$ cat src/rtl/qword_bus_controller_pkg.sv
// Shared widths and state encoding for the qword bus controller.
package qword_bus_controller_pkg;

    localparam int BUS_DATA_WIDTH_SHIFT = 4;
    localparam int BUS_DATA_WIDTH       = 128;
    localparam int MEM_WORD_SHIFT       = 2;
    localparam int MEM_DATA_WIDTH       = 32;
    localparam int BEATS_PER_QWORD      = 4;
    localparam int BEAT_WIDTH           = $clog2(BEATS_PER_QWORD);

    typedef enum logic [1:0] {
        ST_IDLE    = 2'd0,
        ST_XFER    = 2'd1,
        ST_ACK     = 2'd2,
        ST_RELEASE = 2'd3
    } state_t;

endpackage

$ cat src/rtl/qword_bus_controller_increment.sv
// Plain binary increment with carry-out; the carry doubles as a wrap flag.
module qword_bus_controller_increment #(
    parameter int DATA_WIDTH = 2
) (
    input  logic [DATA_WIDTH-1:0] data_i,
    output logic [DATA_WIDTH-1:0] data_o,
    output logic                  carry_o
);

    // carry_o is set when data_i is all ones (the increment wraps to zero)
    assign {carry_o, data_o} = {1'b0, data_i} + {{DATA_WIDTH{1'b0}}, 1'b1};

endmodule

$ cat src/rtl/qword_bus_controller.sv
// Serializes one 128-bit cache transfer into four 32-bit word accesses.
//
// state      | meaning
// -----------+-------------------------------------------------------
// ST_IDLE    | waiting for a cache request; accepts it the cycle seen
// ST_XFER    | issuing word beat 0..3, advancing on mem_ready_i
// ST_ACK     | one-cycle completion pulse to the cache
// ST_RELEASE | waiting for the cache to drop bus_valid_i
module qword_bus_controller
    import qword_bus_controller_pkg::*;
#(
    parameter int BUS_ADDRESS_WIDTH = 20
) (
    input  logic                                          clk_i,
    input  logic                                          rst_i,
    input  logic [BUS_ADDRESS_WIDTH-BUS_DATA_WIDTH_SHIFT-1:0] bus_addr_i,
    input  logic [BUS_DATA_WIDTH-1:0]                     bus_data_i,
    input  logic                                          bus_we_i,
    input  logic                                          bus_valid_i,
    output logic                                          bus_valid_o,
    output logic [BUS_DATA_WIDTH-1:0]                     bus_data_o,
    output logic                                          mem_req_o,
    output logic [BUS_ADDRESS_WIDTH-MEM_WORD_SHIFT-1:0]   mem_addr_o,
    output logic                                          mem_we_o,
    output logic [MEM_DATA_WIDTH-1:0]                     mem_data_o,
    input  logic                                          mem_ready_i,
    input  logic [MEM_DATA_WIDTH-1:0]                     mem_data_i
);

    localparam int QADDR_WIDTH = BUS_ADDRESS_WIDTH - BUS_DATA_WIDTH_SHIFT;

    state_t                  state_q, state_d;
    logic [BEAT_WIDTH-1:0]   beat_q, beat_d;
    logic [QADDR_WIDTH-1:0]  qaddr_q, qaddr_d;
    logic [BUS_DATA_WIDTH-1:0] wdata_q, wdata_d;
    logic                    we_q, we_d;
    logic [BUS_DATA_WIDTH-1:0] stage_q, stage_d;
    logic [BUS_DATA_WIDTH-1:0] rdata_q, rdata_d;
    logic [BEAT_WIDTH-1:0]   beat_inc;
    logic                    beat_last;

    qword_bus_controller_increment #(
        .DATA_WIDTH (BEAT_WIDTH)
    ) u_beat_inc (
        .data_i  (beat_q),
        .data_o  (beat_inc),
        .carry_o (beat_last)
    );

    // Next-state logic; request fields are latched only on acceptance so later bus changes are ignored
    always_comb begin
        state_d = state_q;
        beat_d  = beat_q;
        qaddr_d = qaddr_q;
        wdata_d = wdata_q;
        we_d    = we_q;
        stage_d = stage_q;
        rdata_d = rdata_q;
        case (state_q)
            ST_IDLE: begin
                if (bus_valid_i) begin
                    qaddr_d = bus_addr_i;
                    wdata_d = bus_data_i;
                    we_d    = bus_we_i;
                    beat_d  = '0;
                    state_d = ST_XFER;
                end
            end
            ST_XFER: begin
                if (mem_ready_i) begin
                    if (!we_q) begin
                        stage_d[beat_q*MEM_DATA_WIDTH +: MEM_DATA_WIDTH] = mem_data_i;
                    end
                    beat_d = beat_inc;
                    if (beat_last) begin
                        state_d = ST_ACK;
                        // publish the whole qword at once so the cache never sees partial data
                        if (!we_q) begin
                            rdata_d = stage_d;
                        end
                    end
                end
            end
            ST_ACK: begin
                state_d = ST_RELEASE;
            end
            ST_RELEASE: begin
                if (!bus_valid_i) begin
                    state_d = ST_IDLE;
                end
            end
            default: begin
                state_d = ST_IDLE;
            end
        endcase
    end

    // State and datapath registers with synchronous reset
    always_ff @(posedge clk_i) begin
        if (rst_i) begin
            state_q <= ST_IDLE;
            beat_q  <= '0;
            qaddr_q <= '0;
            wdata_q <= '0;
            we_q    <= 1'b0;
            stage_q <= '0;
            rdata_q <= '0;
        end else begin
            state_q <= state_d;
            beat_q  <= beat_d;
            qaddr_q <= qaddr_d;
            wdata_q <= wdata_d;
            we_q    <= we_d;
            stage_q <= stage_d;
            rdata_q <= rdata_d;
        end
    end

    // Outputs decoded from registered state only; no input reaches an output combinationally
    always_comb begin
        mem_req_o   = (state_q == ST_XFER);
        mem_we_o    = (state_q == ST_XFER) && we_q;
        mem_addr_o  = {qaddr_q, beat_q};
        mem_data_o  = wdata_q[beat_q*MEM_DATA_WIDTH +: MEM_DATA_WIDTH];
        bus_valid_o = (state_q == ST_ACK);
        bus_data_o  = rdata_q;
    end

endmodule

$ cat config.mk
export PLATFORM = asap7
export DESIGN_NAME = qword_bus_controller
export DESIGN_NICKNAME = d
export VERILOG_FILES = /design/src/rtl/qword_bus_controller_pkg.sv /design/src/rtl/qword_bus_controller_increment.sv /design/src/rtl/qword_bus_controller.sv
export SDC_FILE = /design/constraint.sdc
export NUM_CORES = 1
export LEC_CHECK = 0
export BUFFER_PORTS_ARGS = -buffer_cell BUFx2_ASAP7_75t_R
export CORE_MARGIN = 1
export CORE_UTILIZATION = 40
export CORNER = BC
export CTS_CLUSTER_DIAMETER = 15
export DETAILED_ROUTE_END_ITERATION = 10
export PLACE_DENSITY_LB_ADDON = 0.08
export SLEW_MARGIN = 0
export SYNTH_ARGS = -nofsm -noshare
export SYNTH_HDL_FRONTEND = slang
export SYNTH_HIERARCHICAL = 1
export SYNTH_MINIMUM_KEEP_SIZE = 0
export SYNTH_SLANG_ARGS = --single-unit
export TNS_END_PERCENT = 50
$ cat constraint.sdc
# times in ps, capacitances in fF
create_clock -name clk_i -period 570 [get_ports clk_i]
set_clock_uncertainty 15 [all_clocks]
set_input_delay 142.5 -clock clk_i [delete_from_list [all_inputs] [get_ports clk_i]]
set_output_delay 142.5 -clock clk_i [all_outputs]
set_load 2 [all_outputs]
==> results.json, run 1 <==
{
  "critical_path.cell_chain": "BUFx3 -> INVx3 -> BUFx24 -> BUFx16f -> OA211x2",
  "register_area_um2": 118,
  "timing.fmax_ghz": 1.99,
  "synthToLayoutAreaGrowth_pct": 11.1,
  "holdBufCountCts": 0,
  "power.density_nw_per_um2": 7700,
  "worst_slack_on_hold_paths_ps": 25.2,
  "vias": 19879,
  "timing.setup.tns_ps": 0,
  "multi_input_comb_area_um2": 125,
  "wl_m2_mm": 2.98,
  "ir_drop_uv": 3710,
  "finalSetupViolations": 0,
  "class_of_the_most_critical_setup_path": "primary input to register",
  "cts_tree": "built",
  "dieWidth_um": 28.1,
  "m3RoutedLength_mm": 3.13,
  "cts.repair.resized": 0,
  "final.min_clock_period_ps": 502,
  "post-cts-setup-buffer-count": 0,
  "worst-path-max-fanout": 139,
  "netlist_instances": 2050,
  "grt_pass1_vias": 18111,
  "nFillCells": 3452,
  "floorplan.rows": 96,
  "ctsHtreeMaxLevel": 1,
  "synth_sequential_area_ratio_pct": 43.3,
  "antenna-diode-count": 0,
  "syn_area_per_cell_um2": 0.133,
  "gp_congestion": 0.544,
  "timing.critical_path.slowest_cell_delay_ps": 90,
  "hold_path.class": "register to register",
  "timing_worst_slew_pin_value_ps": 313,
  "worst_setup_path_start_kind": "primary input",
  "hold-path-cell-count": 1,
  "grt_first_pass_wirelength_mm": 10.5,
  "wirelength_mm": 7.04,
  "maxCapViolCount": 0,
  "die_area_um2": 790,
  "num-nets-final": 2439,
  "vias_per_inst": 7.91,
  "total_switching_power_mw": 0.590,
  "run_status": "completed",
  "post_drt_wl_per_cell_um": 2.80,
  "p_leak_nw": 195,
  "route.m4.wl_um": 674,
  "die_y_um": 28.1,
  "worstReg2RegEnd": "bus_data_o[71]$_SDFFE_PP0P_",
  "yosys_register_bits": 405,
  "power.clock.fraction_pct": 38.6,
  "worst-r2r-cell-count": 7,
  "clock_latency_ps": 72,
  "holdCritStartpoint": "bus_data_o[23]$_SDFFE_PP0P_",
  "crit_path_top_delay_cell": "OA211x2_ASAP7_75t_R",
  "clkTransAtPathRegs_ps": 14,
  "power.internal_mw": 1.74,
  "cts_inserted_buffers": 23,
  "syn_nets": 2231,
  "drive_gt1_share_pct": 41.2,
  "cts.root.buffer_cell": "BUFx8_ASAP7_75t_R",
  "fp.coreArea_um2": 676,
  "port_buffers": 361,
  "dp_hpwl_mm": 4.29,
  "layout_worst_path_cycle_share_pct": 88.1,
  "clkSinkCount": 405,
  "power.share.switching_pct": 25.3,
  "drtAntennaViolNets": 0,
  "overflow": 0,
  "worstReg2RegStart": "beat_q[1]$_SDFFE_PP0P_",
  "post_synth_num_cell_types": 26,
  "worst_setup_path_end_kind": "register",
  "rsz0062_at_grt": "false",
  "firstDrtPassIters": 4,
  "grt.total_usage_pct": 10.3,
  "drc": 0,
  "power_frac_comb_pct": 12.2,
  "holdPathEnd": "bus_data_o[23]$_SDFFE_PP0P_",
  "reg2reg_slack_ps": 182,
  "drt-initial-drc-count": 642,
  "data_arrival_time_of_the_worst_path_ps": 552,
  "start_util_pct": 40.3,
  "syn_area_um2": 273,
  "timing.slew.headroom_pct": 2.29,
  "dr.max_layer_used": "M5",
  "most-common-layout-cells": "OA211x2_ASAP7_75t_R (403), DFFHQNx1_ASAP7_75t_R (403), BUFx2_ASAP7_75t_R (361)",
  "clk_path_buf_depth": 3,
  "io_count": 362,
  "grt_max_degree": 179,
  "crit_required_ps": 620,
  "ys_warn_count": 33,
  "seq_power_share_pct": 49.1,
  "hold_violations": 0,
  "final_max_slew_viol_count": 0
}
power by group through the flow:
| stage | combinational (mW) | sequential, mW | clock (mW) |
|---|---|---|---|
| after global routing | 0.299 | 1.15 | 0.942 |
| final | 0.285 | 1.15 | 0.902 |
| after detailed placement | 0.279 | 1.18 | 0 |
| after global placement | 0.279 | 1.18 | 0 |
| after CTS | 0.280 | 1.15 | 0.913 |
| after floorplan | 0.219 | 1.18 | 0 |
stage by stage:
step | area [um2] | instances | setup slack [ps] | util [%] | total power, mW
2_1_floorplan | 273 | 2050 | 250 | - | 1.40
3_3_place_gp | 292 | 2473 | 156 | 43.2 | 1.46
3_5_place_dp | 292 | 2473 | 151 | 43.2 | 1.46
4_1_cts | 303 | 2512 | 104 | 44.8 | 2.34
5_1_grt | 303 | 2513 | 89.8 | 44.8 | 2.39
6_report | 303 | 2513 | 68.1 | 44.8 | 2.33
Yosys cell counts:
| master | n | area [um2] |
|---|---|---|
| DFFHQNx1_ASAP7_75t_R | 405 | 118 |
| OA211x2_ASAP7_75t_R | 403 | 47.0 |
| INVx1_ASAP7_75t_R | 278 | 12.2 |
| NAND2x1_ASAP7_75t_R | 228 | 19.9 |
| AO21x1_ASAP7_75t_R | 160 | 14.0 |
| BUFx2_ASAP7_75t_R | 140 | 10.2 |
| AOI211x1_ASAP7_75t_R | 96 | 16.8 |
| OR2x2_ASAP7_75t_R | 82 | 7.17 |
| BUFx3_ASAP7_75t_R | 39 | 3.41 |
| OR3x1_ASAP7_75t_R | 37 | 3.24 |
| AOI21x1_ASAP7_75t_R | 35 | 4.08 |
| OR4x1_ASAP7_75t_R | 35 | 3.57 |
| AND4x1_ASAP7_75t_R | 32 | 3.27 |
| OAI21x1_ASAP7_75t_R | 32 | 3.73 |
| BUFx6f_ASAP7_75t_R | 25 | 3.65 |
| AND3x1_ASAP7_75t_R | 5 | 0.437 |
| AND2x2_ASAP7_75t_R | 3 | 0.262 |
| BUFx4f_ASAP7_75t_R | 3 | 0.350 |
| INVx2_ASAP7_75t_R | 3 | 0.175 |
| NAND2x2_ASAP7_75t_R | 3 | 0.437 |
| AND3x2_ASAP7_75t_R | 1 | 0.102 |
| AND3x4_ASAP7_75t_R | 1 | 0.204 |
| AND5x1_ASAP7_75t_R | 1 | 0.117 |
| INVx3_ASAP7_75t_R | 1 | 0.0729 |
| NOR2x1_ASAP7_75t_R | 1 | 0.0875 |
| XOR2x1_ASAP7_75t_R | 1 | 0.175 |
registers in the layout, indices dropped and copies added (netlist names):
register	flops
bus_data_o	128
stage_q	128
wdata_q	128
qaddr_q	16
beat_q	2
state_q	2
we_q	1
worst max path at each step:
stage / startpoint / endpoint / slack [ps] / depth (start not counted)
after floorplan: beat_q[1]$_SDFFE_PP0P_ / mem_data_o[22] / 250 / 6
after global placement: rst_i / stage_q[105]$_SDFFE_PP0P_ / 156 / 4
after detailed placement: rst_i / wdata_q[88]$_SDFFE_PP0P_ / 151 / 4
after CTS: beat_q[1]$_SDFFE_PP0P_ / mem_data_o[0] / 104 / 4
after global routing: beat_q[0]$_SDFFE_PP0P_ / mem_data_o[13] / 90 / 4
final: rst_i / wdata_q[29]$_SDFFE_PP0P_ / 68 / 5
area by class of cell:
cell class	instances	share of cell area, %
Clock buffer	31	3.12
Inverter	282	4.11
Sequential cell	405	39.0
Clock inverter	8	0.414
Timing Repair Buffer	390	9.85
Multi-Input combinational cell	1156	41.2
Tap cell	241	2.32
routing by layer:
layer | global-route usage, % | vias to the layer above
M2 | 25.7 | 11008
M5 | 2.27 | 0
M6 | 0 | 0
M4 | 3.36 | 242
M1 | - | 7494
M7 | 0 | -
M3 | 19.2 | 1135
worst max-delay path, delay by kind of cell:
family	cells	cell delay [ps]
buf+inv	4	166
compound gates	1	90
kinds of logic after synthesis:
logic type	Yosys count	synth area share, %
simple gates	429	14.2
flops	405	43.3
buf+inv	489	11.0
compound gates	726	31.4
xor+xnor	1	0.0641
(Power assumes the default switching activity.)
==> run 2, diff against run 1 <==
--- a/config.mk
+++ b/config.mk
@@ -5,6 +5,7 @@
 export SDC_FILE = /design/constraint.sdc
 export NUM_CORES = 1
 export LEC_CHECK = 0
+export ABC_AREA = 1
 export BUFFER_PORTS_ARGS = -buffer_cell BUFx2_ASAP7_75t_R
 export CORE_MARGIN = 1
 export CORE_UTILIZATION = 40
==> results.json, run 2 <==
{
  "run_status": "completed",
  "crit_path_top_delay_cell": "NAND2x2_ASAP7_75t_R",
  "dpl_cell_area_um2": 336,
  "final_max_slew_viol_count": 0,
  "utilization_pct": 44.5,
  "layout_worst_path_cycle_share_pct": 86.8,
  "worst_setup_path_start_kind": "register",
  "grt_max_degree": 216,
  "synth_largest_area_cell": "DFFHQNx1_ASAP7_75t_R",
  "firstDrtPassIters": 4,
  "drtAntennaViolNets": 0,
  "nFillCells": 4074,
  "ys_warn_count": 33,
  "port_buffers": 361,
  "start_util_pct": 40.5,
  "dp_hpwl_mm": 5.34,
  "vias": 21820,
  "power.density_nw_per_um2": 7390,
  "synthToLayoutAreaGrowth_pct": 9.95,
  "floorplan.rows": 103,
  "cts_inserted_buffers": 24,
  "drt-initial-drc-count": 281,
  "timing.critical_path.slowest_cell_delay_ps": 70,
  "holdBufCountCts": 0,
  "syn_area_per_cell_um2": 0.122,
  "critical_path.cell_chain": "BUFx3 -> NAND2x2 -> NOR2x1 -> OR4x1 -> BUFx2",
  "syn_area_um2": 316,
  "class_of_the_most_critical_setup_path": "register to output port",
  "wl_m2_mm": 3.32,
  "fp.coreArea_um2": 779,
  "synthDominantCellAreaShare_pct": 37.4,
  "overflow": 0,
  "finalSetupViolations": 0,
  "timing_worst_slew_pin_value_ps": 287,
  "die_area_um2": 906,
  "clk_path_buf_depth": 3,
  "clkTransAtPathRegs_ps": 19,
  "drc": 0,
  "cts.root.buffer_cell": "BUFx8_ASAP7_75t_R",
  "maxCapViolCount": 0,
  "syn_nets": 2767,
  "cts_tree": "built",
  "hold_violations": 0,
  "drive_gt1_share_pct": 24.9,
  "grt_pass1_vias": 20187,
  "cp.buffers_inverters": 2,
  "synth-async-reset-ratio_pct": 0,
  "io_count": 362,
  "post_drt_wl_per_cell_um": 2.59,
  "mostFrequentLayoutCell": "NOR2x1_ASAP7_75t_R",
  "netlist_instances": 2586,
  "timing.setup.tns_ps": 0,
  "clock_latency_ps": 76,
  "crit_required_ps": 413,
  "num-nets-final": 2977,
  "timing.fmax_ghz": 2.02,
  "most-common-layout-cells": "NOR2x1_ASAP7_75t_R (405), DFFHQNx1_ASAP7_75t_R (404), BUFx2_ASAP7_75t_R (364)",
  "grt_first_pass_wirelength_mm": 11.8,
  "post_synth_num_cell_types": 28,
  "wirelength_mm": 7.95,
  "p_leak_nw": 211,
  "die_y_um": 30.1,
  "final.min_clock_period_ps": 495,
  "synth_area_leaders": "DFFHQNx1_ASAP7_75t_R (37%), NOR2x1_ASAP7_75t_R (11%), OAI21x1_ASAP7_75t_R (9.8%)",
  "ir_drop_uv": 4040,
  "gp_congestion": 0.547,
  "worst-path-max-fanout": 34,
  "design_power_total_mw": 2.57,
  "rsz0062_at_grt": "false",
  "yosys_register_bits": 405,
  "m3RoutedLength_mm": 3.68,
  "ctsHtreeMaxLevel": 1,
  "cts.repair.resized": 0,
  "synth_sequential_area_ratio_pct": 37.4,
  "grt.total_usage_pct": 10.4,
  "kind_of_cell_adding_the_most_delay_to_the_critical_path": "simple AND/OR/NAND/NOR gates",
  "worst_slack_on_hold_paths_ps": 22.7,
  "yosys_most_used_dff": "DFFHQNx1_ASAP7_75t_R",
  "post-cts-setup-buffer-count": 0,
  "vias_per_inst": 7.10,
  "route.m4.wl_um": 655,
  "antenna-diode-count": 0,
  "reg2reg_slack_ps": 129,
  "data_arrival_time_of_the_worst_path_ps": 337,
  "hold_path.class": "register to register",
  "worst_setup_path_end_kind": "output port",
  "synth.cells.most_frequent": "DFFHQNx1_ASAP7_75t_R (405), NOR2x1_ASAP7_75t_R (405), INVx1_ASAP7_75t_R (340), OAI21x1_ASAP7_75t_R (265), NAND2x1_ASAP7_75t_R (263)",
  "design_area_final_um2": 347,
  "dieWidth_um": 30.1,
  "clkSinkCount": 405,
  "timing.slew.headroom_pct": 10.3
}
==> run 2: through the flow <==
stage | setup slack, ps | instances
after floorplan | 248 | 2586
after global placement | 113 | 3025
after detailed placement | 111 | 3025
after CTS | 67.8 | 3069
after global routing | 60.8 | 3072
final | 75.3 | 3072
==> run 2: worst register-to-register path, delay by kind of cell, from the launching register on <==
family / cells / stage delay, ps
flops: 1 / 85
simple gates: 2 / 104
buf+inv: 3 / 219
compound gates: 1 / 9
==> run 2: routing by layer <==
| metal | GRT usage (%) | up-vias |
|---|---|---|
| M1 | - | 8563 |
| M2 | 24.8 | 12075 |
| M3 | 20.3 | 971 |
| M4 | 3.42 | 207 |
| M5 | 2.31 | 4 |
| M6 | 0 | 0 |
| M7 | 0 | - |
==> run 2: worst paths after layout <==
kind                             start                            to  cells past startpoint
min          wdata_q[103]$_SDFFE_PP0P_     wdata_q[103]$_SDFFE_PP0P_                      1
max             beat_q[0]$_SDFFE_PP0P_                 mem_data_o[8]                      5
max reg2reg          we_q$_SDFFE_PP0P_  bus_data_o[121]$_SDFFE_PP0P_                      6
min reg2reg  wdata_q[103]$_SDFFE_PP0P_     wdata_q[103]$_SDFFE_PP0P_                      1
==> run 2: cell type report <==
cell class              instances  area [um2]  area share (%)
repair buffers                388        30.5            8.80
clock inverters                 7       0.889           0.256
well taps                     258        7.52            2.17
flip-flops and latches        405         118            34.0
multi-input cells            1629         165            47.6
clock buffers                  37        9.16            2.64
inverters                     348        15.5            4.48
==> run 2: cell families (layout without fill, tap and decap cells) <==
logic type                after synthesis  in the layout  synth area share, %
DFF                                   405            405                 37.4
xor gates and xnor gates                1              1               0.0554
buffers and inverters                 552            780                 10.3
and+or+nand+nor                       830            830                 24.9
AOI/OAI and AO/OA                     798            798                 27.4
==> run 2: power by group <==
group | total (mW) | leakage [nW] | internal, mW | switching (mW)
Clock | 0.870 | 9.49 | 0.454 | 0.416
Combinational | 0.494 | 136 | 0.203 | 0.290
Sequential | 1.20 | 66.1 | 1.16 | 0.0444
==> run 3, diff against run 2 <==
==> constraint.sdc (replaced) <==
# times in ps, capacitances in fF
create_clock -name clk_i -period 570 [get_ports clk_i]
set_clock_uncertainty 15 [all_clocks]
set_input_delay 0 -clock clk_i [delete_from_list [all_inputs] [get_ports clk_i]]
set_output_delay 0 -clock clk_i [all_outputs]
set_load 2 [all_outputs]
==> results.json, run 3 (same netlist as run 2, synthesis figures left out) <==
{
  "run_status": "completed",
  "wirelength_mm": 9.81,
  "die_y_um": 30.1,
  "grt_max_degree": 129,
  "timing.fmax_ghz": 2.44,
  "critical_path.cell_chain": "INVx4 -> NAND2x2 -> BUFx6f -> NOR2x1 -> OR4x1 -> BUFx2",
  "drtAntennaViolNets": 0,
  "ir_drop_uv": 3000,
  "crit_path_top_delay_cell": "DFFHQNx1_ASAP7_75t_R",
  "drive_gt1_share_pct": 47.8,
  "worst-path-max-fanout": 33,
  "kind_of_cell_adding_the_most_delay_to_the_critical_path": "simple AND/OR/NAND/NOR gates",
  "post-cts-setup-buffer-count": 0,
  "power_frac_comb_pct": 25.9,
  "antenna-diode-count": 0,
  "clock_latency_ps": 74,
  "synthToLayoutAreaGrowth_pct": 38.2,
  "power.internal_mw": 1.96,
  "crit_required_ps": 555,
  "drc": 0,
  "clkTransAtPathRegs_ps": 14,
  "grt.total_usage_pct": 11.0,
  "port_buffers": 361,
  "fp.coreArea_um2": 779,
  "drt-initial-drc-count": 356,
  "dieWidth_um": 30.1,
  "rsz0062_at_grt": "false",
  "hold-path-cell-count": 8,
  "io_count": 362,
  "power.share.switching_pct": 29.1,
  "vias": 28352,
  "cts_inserted_buffers": 23,
  "hold_violations": 0,
  "floorplan.rows": 103,
  "grt_first_pass_wirelength_mm": 12.7,
  "ctsHtreeMaxLevel": 1,
  "most-common-layout-cells": "BUFx2_ASAP7_75t_R (1607), NOR2x1_ASAP7_75t_R (405), DFFHQNx1_ASAP7_75t_R (404)",
  "overflow": 0,
  "layout_setup_ws_ps": 160,
  "holdPathEnd": "stage_q[55]$_SDFFE_PP0P_",
  "start_util_pct": 40.5,
  "vias_per_inst": 6.58,
  "worst_setup_path_end_kind": "output port",
  "power.clock.fraction_pct": 30.7,
  "clkSinkCount": 405,
  "worstReg2RegStart": "beat_q[0]$_SDFFE_PP0P_",
  "die_area_um2": 906,
  "cts.root.buffer_cell": "BUFx8_ASAP7_75t_R",
  "timing.critical_path.slowest_cell_delay_ps": 106,
  "mostFrequentLayoutCell": "BUFx2_ASAP7_75t_R",
  "total_switching_power_mw": 0.806,
  "timing.slew.headroom_pct": 19.5,
  "hold_path.class": "primary input to register",
  "post_drt_wl_per_cell_um": 2.28,
  "holdCritStartpoint": "mem_data_i[23]",
  "gp_congestion": 0.550,
  "worstReg2RegEnd": "bus_data_o[82]$_SDFFE_PP0P_",
  "p_leak_nw": 266,
  "dpl_cell_area_um2": 336,
  "finalSetupViolations": 0,
  "maxCapViolCount": 0,
  "clk_path_buf_depth": 3,
  "final.min_clock_period_ps": 410,
  "class_of_the_most_critical_setup_path": "register to output port",
  "grt_pass1_vias": 23278,
  "num-nets-final": 4216,
  "timing_worst_slew_pin_value_ps": 258,
  "design_area_final_um2": 436,
  "layout_worst_path_cycle_share_pct": 71.9,
  "final_max_slew_viol_count": 0,
  "dp_hpwl_mm": 5.32,
  "data_arrival_time_of_the_worst_path_ps": 395,
  "worst_setup_path_start_kind": "register",
  "dpl_worst_slack_ps": 195,
  "seq_power_share_pct": 43.4,
  "reg2reg_slack_ps": 175,
  "cts_tree": "built",
  "power.density_nw_per_um2": 6350,
  "worst-r2r-cell-count": 7,
  "firstDrtPassIters": 4,
  "timing.setup.tns_ps": 0,
  "cp.buffers_inverters": 3
}
[run 3: timing repair]
action	CTS	global route
endpoints found under the setup margin	0	0
hold endpoints to repair	405	261
hold buffers	617	629
[run 3: tightest hold or removal path: cells and delay by family]
| kind | cells | cell delay, ps |
|---|---|---|
| buf+inv | 4 | 59 |
| simple gates | 4 | 40 |
[run 3: power groups by stage]
stage	registers [mW]	logic, mW	clock network [mW]
after floorplan	1.23	0.405	0
after global placement	1.23	0.487	0
after detailed placement	1.24	0.490	0
after CTS	1.20	0.603	0.862
after global routing	1.20	0.743	0.887
final	1.20	0.716	0.851
[run 3: per-stage QoR]
| stage | hold WS [ps] | instances | total power [mW] | utilization, % |
|---|---|---|---|---|
| after CTS | -48.0 | 3677 | 2.67 | 50.1 |
| after global routing | 0.103 | 4306 | 2.83 | 56.0 |
| final | 0.187 | 4306 | 2.77 | 56.0 |
| after global placement | 1.65 | 3022 | 1.72 | 43.1 |
| after floorplan | -12.2 | 2586 | 1.63 | - |
| after detailed placement | 1.91 | 3022 | 1.73 | 43.1 |
[run 3: final cells by class]
type | instances | area, um2
clock buffer | 33 | 8.92
timing repair buffer | 1628 | 120
fill | 3982 | 343
tap | 258 | 7.52
inverter | 348 | 15.5
multi-input combinational | 1629 | 165
clock inverter | 5 | 0.700
sequential | 405 | 118
[run 3: how the worst max path moves through the flow]
stage                                              to                   start  slack (ps)  depth (start not counted)
after CTS                              mem_data_o[12]  beat_q[0]$_SDFFE_PP0P_         161                          6
after global placement       stage_q[97]$_SDFFE_PP0P_  beat_q[0]$_SDFFE_PP0P_         203                          6
final                                  mem_data_o[10]  beat_q[0]$_SDFFE_PP0P_         160                          6
after floorplan           bus_data_o[76]$_SDFFE_PP0P_  beat_q[1]$_SDFFE_PP0P_         340                          9
after detailed placement  bus_data_o[85]$_SDFFE_PP0P_  beat_q[0]$_SDFFE_PP0P_         195                          7
after global routing                   mem_data_o[10]  beat_q[0]$_SDFFE_PP0P_         148                          6
[run 3: layer usage]
layer,global-route usage (%),vias up,routed length [um]
M7,0,-,0
M6,0,0,7
M5,1.98,6,346
M4,3.17,304,901
M3,23.0,1609,4900
M2,25.5,15396,3650
M1,-,11037,-
